**src/rtl/riscv_control_unit.sv**
```systemverilog
// Main decoder for the single-cycle RV32I core: combinational decode of the
// instruction word, with side effects held off until the run flag is set.
module riscv_control_unit (
   input  logic        clk,
   input  logic        reset_n,
   input  logic [31:0] ins,
   input  logic        br_less,
   input  logic        br_equal,
   output logic        rd_wren,
   output logic        isns_vld,
   output logic        br_un,
   output logic        opa_sel,
   output logic        opb_sel,
   output logic [3:0]  alu_op,
   output logic        mem_wren,
   output logic [1:0]  wb_sel,
   output logic        psel
);

   localparam logic [6:0] OP_R      = 7'b0110011;
   localparam logic [6:0] OP_IMM    = 7'b0010011;
   localparam logic [6:0] OP_LOAD   = 7'b0000011;
   localparam logic [6:0] OP_STORE  = 7'b0100011;
   localparam logic [6:0] OP_BRANCH = 7'b1100011;
   localparam logic [6:0] OP_JAL    = 7'b1101111;
   localparam logic [6:0] OP_JALR   = 7'b1100111;
   localparam logic [6:0] OP_LUI    = 7'b0110111;
   localparam logic [6:0] OP_AUIPC  = 7'b0010111;

   localparam logic [3:0] ALU_ADD   = 4'b0000;
   localparam logic [3:0] ALU_SUB   = 4'b0001;
   localparam logic [3:0] ALU_SLL   = 4'b0010;
   localparam logic [3:0] ALU_SLT   = 4'b0011;
   localparam logic [3:0] ALU_SLTU  = 4'b0100;
   localparam logic [3:0] ALU_XOR   = 4'b0101;
   localparam logic [3:0] ALU_SRL   = 4'b0110;
   localparam logic [3:0] ALU_SRA   = 4'b0111;
   localparam logic [3:0] ALU_OR    = 4'b1000;
   localparam logic [3:0] ALU_AND   = 4'b1001;
   localparam logic [3:0] ALU_PASSB = 4'b1010;

   logic [6:0] opcode;
   logic [2:0] funct3;
   logic       f7b5;
   logic       run;

   logic       d_rd_wren, d_vld, d_br_un, d_opa, d_opb, d_mem_wren, d_psel;
   logic [3:0] d_alu, alu_f3;
   logic [1:0] d_wb;

   assign opcode = ins[6:0];
   assign funct3 = ins[14:12];
   assign f7b5   = ins[30];

   always_ff @(posedge clk or negedge reset_n) begin
      if (!reset_n) run <= 1'b0;
      else          run <= 1'b1;
   end

   // SUB only exists for R-type; OP-IMM reuses f7b5 solely for SRAI.
   always_comb begin
      alu_f3 = ALU_ADD;
      case (funct3)
         3'b000:  alu_f3 = (opcode == OP_R && f7b5) ? ALU_SUB : ALU_ADD;
         3'b001:  alu_f3 = ALU_SLL;
         3'b010:  alu_f3 = ALU_SLT;
         3'b011:  alu_f3 = ALU_SLTU;
         3'b100:  alu_f3 = ALU_XOR;
         3'b101:  alu_f3 = f7b5 ? ALU_SRA : ALU_SRL;
         3'b110:  alu_f3 = ALU_OR;
         default: alu_f3 = ALU_AND;
      endcase
   end

   always_comb begin
      d_rd_wren  = 1'b0;
      d_vld      = 1'b1;
      d_br_un    = 1'b0;
      d_opa      = 1'b0;
      d_opb      = 1'b0;
      d_alu      = ALU_ADD;
      d_mem_wren = 1'b0;
      d_wb       = 2'b01;
      d_psel     = 1'b0;
      case (opcode)
         OP_R: begin
            d_rd_wren = 1'b1;
            d_alu     = alu_f3;
         end
         OP_IMM: begin
            d_rd_wren = 1'b1;
            d_opb     = 1'b1;
            d_alu     = alu_f3;
         end
         OP_LOAD: begin
            d_rd_wren = 1'b1;
            d_opb     = 1'b1;
            d_wb      = 2'b10;
         end
         OP_STORE: begin
            d_mem_wren = 1'b1;
            d_opb      = 1'b1;
         end
         OP_BRANCH: begin
            if (funct3 == 3'b010 || funct3 == 3'b011) begin
               d_vld = 1'b0;
            end else begin
               d_opa   = 1'b1;
               d_opb   = 1'b1;
               d_br_un = funct3[1];
               // funct3[2] picks less-than vs equality, funct3[0] inverts.
               d_psel  = (funct3[2] ? br_less : br_equal) ^ funct3[0];
            end
         end
         OP_JAL: begin
            d_rd_wren = 1'b1;
            d_opa     = 1'b1;
            d_opb     = 1'b1;
            d_wb      = 2'b00;
            d_psel    = 1'b1;
         end
         OP_JALR: begin
            d_rd_wren = 1'b1;
            d_opb     = 1'b1;
            d_wb      = 2'b00;
            d_psel    = 1'b1;
         end
         OP_LUI: begin
            d_rd_wren = 1'b1;
            d_opb     = 1'b1;
            d_alu     = ALU_PASSB;
         end
         OP_AUIPC: begin
            d_rd_wren = 1'b1;
            d_opa     = 1'b1;
            d_opb     = 1'b1;
         end
         default: d_vld = 1'b0;
      endcase
   end

   // Reset zeroes everything; the first cycle after reset only blocks side effects.
   assign rd_wren  = reset_n & run & d_rd_wren;
   assign isns_vld = reset_n & run & d_vld;
   assign mem_wren = reset_n & run & d_mem_wren;
   assign psel     = reset_n & run & d_psel;
   assign br_un    = reset_n & d_br_un;
   assign opa_sel  = reset_n & d_opa;
   assign opb_sel  = reset_n & d_opb;
   assign alu_op   = reset_n ? d_alu : 4'b0000;
   assign wb_sel   = reset_n ? d_wb  : 2'b00;

endmodule

```
**config.mk**
```make
export PLATFORM = asap7
export DESIGN_NAME = riscv_control_unit
export DESIGN_NICKNAME = d
export VERILOG_FILES = /design/src/rtl/riscv_control_unit.sv
export SDC_FILE = /design/constraint.sdc
export NUM_CORES = 1
export LEC_CHECK = 0
export BUFFER_PORTS_ARGS = -buffer_cell BUFx2_ASAP7_75t_R
export CORE_MARGIN = 1.2
export CORE_UTILIZATION = 37
export CORNER = BC
export DETAILED_ROUTE_END_ITERATION = 10
export GPL_TIMING_DRIVEN = 0
export HOLD_SLACK_MARGIN = 8.0
export PLACE_DENSITY = 0.78
export SLEW_MARGIN = 20
export SYNTH_ARGS = -nofsm -noshare
export SYNTH_HDL_FRONTEND = slang
export SYNTH_SLANG_ARGS = --single-unit
```
**constraint.sdc**
```tcl
# times in ps, capacitances in fF
create_clock -name clk -period 180 [get_ports clk]
set_clock_uncertainty 20 [all_clocks]
set_input_delay 27 -clock clk [delete_from_list [all_inputs] [get_ports clk]]
set_output_delay 27 -clock clk [all_outputs]
set_load 0.5 [all_outputs]
```
==> results list, run 1 <==
* Outcome: complete, but fails checks
- The checks that failed: negative setup slack.
- LEAKAGE: 8.26 nW
- Synth-to-Final Area Change: 84.0%
- Entering global routing, the biggest net connects 10 pins.
- After synthesis, the netlist uses 24 different library cells.
* Count of endpoints failing hold in the final timing report: 0
- Flip-flop count of the largest register, all copies and words added: 1
- Hold Path Class: input port to asynchronous set/reset pin
- The largest single stage delay on the critical path is 28 ps.
* Netlist Area Pre-Place: 6.18 um2
* Number of pins exceeding their max-slew limit in the final report: 0
- Worst supply voltage drop on vdd: 1.10 mV
- On the critical path, the stage with the largest delay is an instance of AND5x1_ASAP7_75t_R.
- Of the cells placed in the final design, the portion with a size suffix greater than 1 is 0.660.
- The floorplan step set the die height to 6.49 um.
- Routed Wire Length: 210 um
- Reg with most FFs: run
- Summed over all layers, the global routing overflow is 0.
* CP required: 133 ps
- For this run, the number of Yosys warnings is 1.
- Static timing analysis puts the maximum clock frequency at 5.37 GHz.
* Top FF cell, synth: DFFASRHQNx1_ASAP7_75t_R
- IO buf count: 26
- The average instance in the mapped netlist occupies 0.0981 um2.
* Max capacitance violation total: 0
- Setup violations remaining at the end of the flow were counted as 3.
* Detail-routed net length per standard cell: 1.60 um
- The first routing iteration left 16 violations.
- DIE WIDTH: 6.49 um
- The first global-routing pass estimated 316 um of wire.
- Final estimated routing congestion in global placement: 0.453
* CP max FO: 3
- Worst endpoint data arrival time: 139 ps
* Total power divided by cell area: 5680 mW/mm2
- Final nets: 141
- Across every metal layer, demand over resource in global routing totals 0.0556.
- After floorplanning, the core was divided into 14 placement rows.
- The tightest hold path in the finished design has a slack of 12.0 ps.
- ANT cells: 0
- Category of the worst setup path capture point: output port
- Top Registers: run: 1 flops
- Counting flops and latches in the post-synthesis netlist gives 1.
* Placement Cell Area: 8.94 um2
- Transition at the pin with the smallest max-transition slack: 24.7 ps
* Number of remaining DRC errors: 0
* Total non-filler cell area in the finished layout: 11.4 um2
- Count of hold-fix buffers inserted at cts: 0
- In the synthesized netlist, the number of instances is 63.
- The wire-length estimate of the detail-placed layout is 138 um.
- Area enclosed by the die boundary: 42.1 um2
- Final worst path period share: 1.03
* Total number of vias: 800
- After clock tree synthesis, the clock-pin slew on the worst setup and hold paths is 0.2 ps.
- Pin placement for this block handled 49 I/O pins.
- Smallest setup slack after layout: -6.06 ps
* 1st-pass router iterations: 3
- Headroom to the max-slew limit came out at 0.923.
- Sequential fraction of the synthesis area: 0.0613
* Worst setup path category: input port to output port
- Post-route antenna net violation count: 0
- The smallest clock period supported by the final layout is computed as 186 ps.
* Series of cell instances along the critical path: BUFx12f, INVx3, AND4x1, AND5x1, OR3x1, OA211x2, BUFx3
* CP Launch Type: input port
- Number of global-route vias before repair: 732
- Setup repair after global routing could not meet its margin everywhere.
- For this configuration, the core starts out at a cell density of 0.409.
- Dividing the detail-routed via count by the number of cells gives 6.11.
* Fraction of registers with async set/reset: 1.00
- The total area inside the core boundary comes to 15.1 um2.
[power breakdown]
| part | total, mW | leakage [nW] | internal, mW | switching [mW] |
|---|---|---|---|---|
| Combinational | 0.0572 | 8.14 | 0.0329 | 0.0243 |
| Clock | 0 | 0 | 0 | 0 |
| Sequential | 0.00737 | 0.119 | 0.00717 | 0.000203 |
[metrics by stage]
step           setup slack [ps]  instances  power (mW)  TNS (ps)   util
2_1_floorplan              12.0         64      0.0306         0      -
3_3_place_gp              -17.9        118      0.0453      -110  0.592
3_5_place_dp              -18.4        118      0.0455      -116  0.592
4_1_cts                   -3.68        127      0.0576     -12.8  0.693
5_1_grt                   -8.83        131      0.0665     -24.5  0.753
6_report                  -6.06        131      0.0646     -12.4  0.753
[cells by family (layout without fill, tap and decap cells)]
| logic type | Yosys count | after routing | synth area share |
|---|---|---|---|
| flops | 1 | 1 | 0.0613 |
| simple gates | 28 | 28 | 0.429 |
| buf+inv | 10 | 49 | 0.0825 |
| other cells | 1 | 2 | 0.00708 |
| compound gates | 22 | 22 | 0.394 |
| xor+xnor | 1 | 1 | 0.0259 |
[layer usage]
layer  track usage  part of all wire  wire, um
M5          0.0113             0.043         9
M7               0                 0         0
M6               0                 0         0
M2           0.109              0.30        64
M4          0.0200              0.11        24
M3           0.126              0.53       111
[cell usage in the layout (no fill, tap or decap), types with 4 or more instances in the layout]
cell	synthesis	final
BUFx3_ASAP7_75t_R	1	22
BUFx2_ASAP7_75t_R	0	10
OA21x2_ASAP7_75t_R	7	7
OA211x2_ASAP7_75t_R	5	5
NOR2x1_ASAP7_75t_R	5	5
AND3x1_ASAP7_75t_R	5	5
AND2x2_ASAP7_75t_R	5	5
OR3x1_ASAP7_75t_R	4	4
AO21x1_ASAP7_75t_R	4	4
BUFx12f_ASAP7_75t_R	0	4
[final cells by class]
class,count,area [um2]
Sequential cell,1,0.379
Tap cell,28,0.816
Fill cell,75,3.73
Tie cell,2,0.0875
Multi-Input combinational cell,51,5.25
Buffer,1,0.146
Timing Repair Buffer,39,4.11
Inverter,9,0.583
[worst max path at each step]
stage                      start        end  cells past startpoint
after global routing      ins[3]  alu_op[0]                      7
after CTS                 ins[3]  wb_sel[0]                      5
final                     ins[3]  alu_op[0]                      7
after global placement    ins[3]  alu_op[0]                      7
after floorplan           ins[4]    rd_wren                      5
after detailed placement  ins[6]    rd_wren                      7
[Yosys cell counts (4+ instances only)]
library cell	n	area, um2
OA21x2_ASAP7_75t_R	7	0.714
AND2x2_ASAP7_75t_R	5	0.437
OR3x1_ASAP7_75t_R	4	0.350
OA211x2_ASAP7_75t_R	5	0.583
AND3x1_ASAP7_75t_R	5	0.437
NOR2x1_ASAP7_75t_R	5	0.437
AO21x1_ASAP7_75t_R	4	0.350
INVx1_ASAP7_75t_R	7	0.306
[critical path: cells and delay by family]
| family | cells | cell delay [ps] |
|---|---|---|
| simple gates | 3 | 65 |
| buf+inv | 3 | 27 |
| compound gates | 1 | 19 |
[what timing repair did]
| action | CTS | global route |
|---|---|---|
| pin swaps | 9 | 10 |
| setup endpoints to repair | 10 | 9 |
| resized for setup | 29 | 15 |
| hold endpoints to repair | 0 | 0 |
| setup buffers | 9 | 4 |
Power figures use the tool's default switching activity.
==> inputs of run 2 (changes only) <==
ABC_AREA = 1   (was not set)
CORE_UTILIZATION = 42   (was 37)
PLACE_DENSITY = 0.79   (was 0.78)
==> run 2 against run 1 <==
Against the previous run:
- first-iteration DRC count fell by 56%
- global-route usage fell by 0.96 points
- the flow now finishes without violations
- final cell count rose by 11%
- worst setup slack improved by 10 ps
==> results list, run 2 <==
* CTS clock-pin slew for the worst setup and hold paths: 0.2 ps
- Post-route antenna net violation count: 0
- Data on the critical path is required at its endpoint by 133 ps.
- Top cell type by total area after synthesis: NAND2x2_ASAP7_75t_R
- Smallest setup slack after layout: 4.42 ps
- STA classifies the critical path startpoint as an input port.
- For the worst setup path, the data arrival time is 129 ps.
* Number of remaining DRC errors: 0
* Gr usage total: 0.0460
- After layout, the design draws a total of 0.0669 mW.
* Estimated wirelength of the detail-placed design: 150 um
- Prior to clock tree synthesis, the placed netlist has a worst setup slack of -5.73 ps.
- The floorplan step set the die height to 6.90 um.
- The tightest min-delay check is of the input port to asynchronous set/reset pin type.
* Max-Slew Margin vs Limit: 0.906
- At the pin with the least slew margin, the transition time is 30.1 ps.
- For this design, the slowest cell found on the critical path is AND3x1_ASAP7_75t_R.
* Total power divided by cell area: 5020 mW/mm2
* Highest Clock Rate: 5.70 GHz
* Library cell appearing most often on the critical path: NAND2x2_ASAP7_75t_R
* DIE WIDTH: 6.90 um
- Flop and latch count out of synthesis: 1
- Category of the worst setup path capture point: output port
* Average via count per standard cell: 5.00
* Netlist Area Pre-Place: 8.50 um2
* Worst supply voltage drop on vdd: 1.44 mV
- Std-Cell Core Area: 19.1 um2
- The first routing iteration left 7 violations.
- Cell types with the largest area share after synthesis: NAND2x2_ASAP7_75t_R (15%), NOR2x1_ASAP7_75t_R (9.3%), AOI21x1_ASAP7_75t_R (8.2%)
- LEAKAGE: 9.43 nW
- Series of cell instances along the critical path: BUFx4f, NAND2x2, NOR2x2, NAND2x2, BUFx3, AND3x1, BUFx2
- Worst setup path category: input port to output port
- Of all nets on the critical path, the largest fanout is 5.
* Fraction of registers with async set/reset: 1.00
* Sequential fraction of the synthesis area: 0.0446
- At the end of routability-driven placement, the weighted congestion stood at 0.452.
- A synthesized cell averages 0.110 um2.
- Yosys synthesis warning count: 1
- Global-route wire length before repair: 308 um
- For this run, the slowest stage of the critical path takes 17 ps.
- The worst path needs 176 ps of the cycle, external delays included.
- 1st-pass router iterations: 2
- Leading cell types in the layout, fill and taps excluded: BUFx2_ASAP7_75t_R (18), NAND2x2_ASAP7_75t_R (11), BUFx3_ASAP7_75t_R (11)
- Row generation in the floorplan step produced 16 rows.
- Setup violations remaining at the end of the flow were counted as 0.
* Count of endpoints failing hold in the final timing report: 0
- Max-cap violations in this run came to 0.
- Cell Count, Final, Fillers Out: 146
- Dividing the detail-routed wire length by the instance count gives 1.22 um.
- Final nets: 152
- Synth-to-Final Area Change: 56.6%
- The final layout contains routed wiring with a total length of 178 um.
- The largest registers in the layout are run: 1 flops.
- Cell total after placement: 137
- Area enclosed by the die boundary: 47.6 um2
- Number of pins exceeding their max-slew limit in the final report: 0
- Flip-flop count of the largest register, all copies and words added: 1
- IO buf count: 27
* Reg with most FFs: run
* Total number of vias: 730
- Counting every instance in the synthesized netlist gives 77.
* Fill cell instance count of the final layout: 116
* ANT cells: 0
- Leaving out fill and tap cells, the most frequent cell in the layout is BUFx2_ASAP7_75t_R.
- Registers take 0.379 um2.
- The multi-input combinational cells in the finished layout cover a total of 7.58 um2.
- Remaining global-route overflow: 0
- The netlist uses 22 different library cells.
- Dividing the final minimum period by the clock period gives 0.975.
- The flow ran to the end, and the final reports show no timing, DRC or antenna violations.
* Share of post-route cells with drive strength above 1: 0.632
- Top FF cell, synth: DFFASRHQNx1_ASAP7_75t_R
* Share of the core filled with cells in the final layout: 0.696
- Of the post-synthesis cell area, the dominant cell type holds 0.154.
- Entering global routing, the biggest net connects 10 pins.
* Number of primary I/O pins: 49
- Number of global-route vias before repair: 723
- Initial Utilization: 0.444
- Counting instances in the post-synthesis netlist gives the leading cell types as NAND2x2_ASAP7_75t_R (9), NOR2x1_ASAP7_75t_R (9), NAND2x1_ASAP7_75t_R (7).
-- run 2: cell types whose count changed after synthesis, moves of 4 or more --
cell,change
OA21x2_ASAP7_75t_R,-5
NAND2x2_ASAP7_75t_R,+8
OA211x2_ASAP7_75t_R,-5
NOR2x1_ASAP7_75t_R,+4
NAND2x1_ASAP7_75t_R,+6
AOI21x1_ASAP7_75t_R,+4
OR3x1_ASAP7_75t_R,-4
-- run 2: where the power goes --
part	total (mW)	switching, mW	internal (mW)
combinational	0.0596	0.0307	0.0289
sequential	0.00729	0.000118	0.00717
clock	0	0	0
-- run 2: cell type report --
class,count,share of cell area
Timing Repair Buffer,36,0.258
Tap cell,32,0.0701
Buffer,1,0.0110
Inverter,12,0.0559
Tie cell,2,0.00657
Multi-Input combinational cell,62,0.570
Sequential cell,1,0.0285
-- run 2: what timing repair did --
action	in CTS	in global routing
setup endpoints to repair	7	5
hold buffers	1	0
setup buffers	7	1
hold endpoints to repair	1	0
pin swaps	11	11
resized for setup	18	13
-- run 2: cells by family (layout without fill, tap and decap cells) --
| kind of cell | Yosys count | in the layout | synth area share |
|---|---|---|---|
| other cells | 1 | 2 | 0.00515 |
| xor+xnor | 1 | 1 | 0.0189 |
| flops | 1 | 1 | 0.0446 |
| simple gates | 47 | 47 | 0.652 |
| buf+inv | 13 | 49 | 0.0943 |
| compound gates | 14 | 14 | 0.185 |
-- run 2: worst paths after layout --
kind	from	endpoint	cells past startpoint
min in group clk	run	mem_wren	3
worst min-delay path	reset_n	run	2
worst max-delay path	ins[1]	wb_sel[0]	7
max in group asynchronous	reset_n	run	2
-- run 2: layer usage --
metal	routed length [um]	up-vias	global-route usage	share of wire
M1	-	315	-	-
M2	67	364	0.106	0.38
M3	90	38	0.0939	0.51
M4	12	13	0.0111	0.067
M5	8	0	0.00880	0.045
M6	0	0	0	0
M7	0	-	0	0
-- run 2: worst max-delay path: cells and delay by family --
kind	cells	cell delay (ps)
buf+inv	3	39
simple gates	4	61
-- run 2: through the flow --
| step | hold slack, ps | instance area [um2] | TNS, ps |
|---|---|---|---|
| floorplan | -9.90 | 8.54 | 0 |
| global placement | 0.652 | 11.4 | -25.5 |
| detailed placement | 0.767 | 11.4 | -31.3 |
| CTS | 12.3 | 12.7 | 0 |
| global route | 13.0 | 13.3 | -0.0220 |
| finish | 12.3 | 13.3 | 0 |
==> inputs of run 3 (changes only) <==
CELL_PAD_IN_SITES_DETAIL_PLACEMENT = 1   (was not set)
CELL_PAD_IN_SITES_GLOBAL_PLACEMENT = 2   (was not set)
CORE_ASPECT_RATIO = 1.4   (was not set)
CORE_UTILIZATION = 22   (was 42)
PLACE_DENSITY = 0.78   (was 0.79)
==> run 3 against run 2 <==
Against the previous run:
- global-route usage decreased by 1.3 points
- first-iteration DRC count decreased by 71%
- sequential power about the same
- worst setup slack lost 4.0 ps
- core utilization decreased by 31 points
- maximum frequency is 2.2% lower
- final cell count is 14% higher
- die area grew 57%
- sequential share of layout area shrank 0.12 points
- critical path type unchanged
- highest routed layer unchanged
==> results list, run 3 (synthesis gave the netlist of run 2 again) <==
- Outcome: finished clean
- Worst setup path category: input port to output port
- Average via count per standard cell: 4.22
* DIE WIDTH: 7.65 um
* Post-route antenna net violation count: 0
* Gr usage total: 0.0334
- Final worst path period share: 0.998
* Initial Utilization: 0.234
* Share of post-route cells with drive strength above 1: 0.623
* Register area: 0.379 um2
- Fill cell instance count of the final layout: 264
* Number of primary I/O pins: 49
- Total Power Consumption: 0.0667 mW
* Most common cell after layout, fill and taps aside: BUFx2_ASAP7_75t_R
- The floorplan has 26 rows.
- Routed Wire Length: 200 um
* Transition at the pin with the smallest max-transition slack: 30.7 ps
- The worst path in the final design needs a cycle of 180 ps, including I/O delays and setup.
- Flip-flop count of the largest register, all copies and words added: 1
- Final estimated routing congestion in global placement: 0.456
- Number of pins exceeding their max-slew limit in the final report: 0
- Synth-to-Final Area Change: 63.3%
- Number of endpoints failing setup at the final stage: 0
- Start point of the critical path: ins[5]
- Dividing total power by cell area gives a power density of 4800 mW/mm2.
- Multi-input logic area: 7.52 um2
- Max-Slew Margin vs Limit: 0.904
- For this block, the initial DRC count from the detailed router was 2.
- Leading cell types in the layout, fill and taps excluded: BUFx2_ASAP7_75t_R (18), BUFx3_ASAP7_75t_R (11), NAND2x2_ASAP7_75t_R (10)
- Clock-pin slew was measured on the worst setup and hold paths at 0.1 ps.
- In this run the worst hold path is classified as input port to asynchronous set/reset pin.
- CP max FO: 5
* Reg with most FFs: run
- The largest registers in the layout are run: 1 flops.
* Number of remaining DRC errors: 0
- Number of global-route vias before repair: 799
* 1st-pass router iterations: 2
* Post-Place Setup Slack: -5.76 ps
- The final count of hold timing violations came to 0.
- Setup repair after global routing missed its margin: true
- Worst endpoint data arrival time: 133 ps
- Estimated wirelength of the detail-placed design: 172 um
- Input and output buffers added on the ports amount to 27.
- Smallest setup slack after layout: 0.434 ps
- Highest Clock Rate: 5.57 GHz
- LEAKAGE: 9.34 nW
* CP required: 133 ps
- Detail-routed net length per standard cell: 1.20 um
- Worst supply voltage drop on vdd: 1.03 mV
- The repair_antennas step left the layout with diodes totalling 0.
- CP Launch Type: input port
- At the end of the flow, the number of nets in the layout was 152.
* Global-route wire length before repair: 342 um
- The tightest hold path in the finished design has a slack of 12.4 ps.
- Total number of vias: 700
- Std-Cell Core Area: 36.4 um2
- Max capacitance violation total: 0
- Largest net degree at the start of global routing: 10
- In this run the vertical extent of the chip is 9.75 um.
* Remaining global-route overflow: 0
- The die covers 74.6 um2.
* Category of the worst setup path capture point: output port
run 3: final timing paths:
| path | to | slack, ps | cells after the start |
|---|---|---|---|
| worst max-delay path | isns_vld | 0.4 | 8 |
| worst min-delay path | run | 12 | 2 |
| max in group asynchronous | run | 117 | 2 |
| min in group clk | mem_wren | 73 | 3 |
run 3: per-layer routing:
layer | global-route usage | wire length, um | part of all wire | vias up
M2 | 0.0651 | 71 | 0.36 | 345
M5 | 0.00761 | 9 | 0.045 | 0
M3 | 0.0746 | 103 | 0.52 | 28
M1 | - | - | - | 316
M6 | 0 | 0 | 0 | 0
M4 | 0.0117 | 16 | 0.080 | 11
M7 | 0 | 0 | 0 | -
run 3: layout make-up:
cell class,count,share of cell area
repair buffers,36,0.250
tie cells,2,0.00630
inverters,12,0.0546
multi-input cells,62,0.542
well taps,52,0.109
flip-flops and latches,1,0.0273
plain buffers,1,0.0105
run 3: critical path, cell delays in order:
cell and delay (ps):
BUFx3_ASAP7_75t_R 16, NAND2x1_ASAP7_75t_R 13, NOR2x1_ASAP7_75t_R 14, NAND2x2_ASAP7_75t_R 14, NAND2x2_ASAP7_75t_R 8, NOR3x1_ASAP7_75t_R 15, AOI21x1_ASAP7_75t_R 10, BUFx3_ASAP7_75t_R 14
run 3: what timing repair did:
action                     4_1_cts  5_1_grt
hold buffers                     1        0
gates resized for setup         21       11
setup buffers                    8        0
hold endpoints to repair         1        0
pin swaps                       11       11
setup endpoints to repair        7        6
run 3: where the power goes:
part           internal, mW  leakage [nW]  switching [mW]
combinational        0.0290          9.22          0.0304
sequential          0.00717         0.119        0.000119
clock                     0             0               0
run 3: through the flow:
stage          area (um2)  setup TNS [ps]  instances   util
2_1_floorplan        8.54               0         78      -
3_3_place_gp         12.0           -33.8        157  0.331
3_5_place_dp         12.0           -32.9        157  0.331
4_1_cts              13.5               0        166  0.371
5_1_grt              13.9           -9.14        166  0.381
6_report             13.9               0        166  0.381
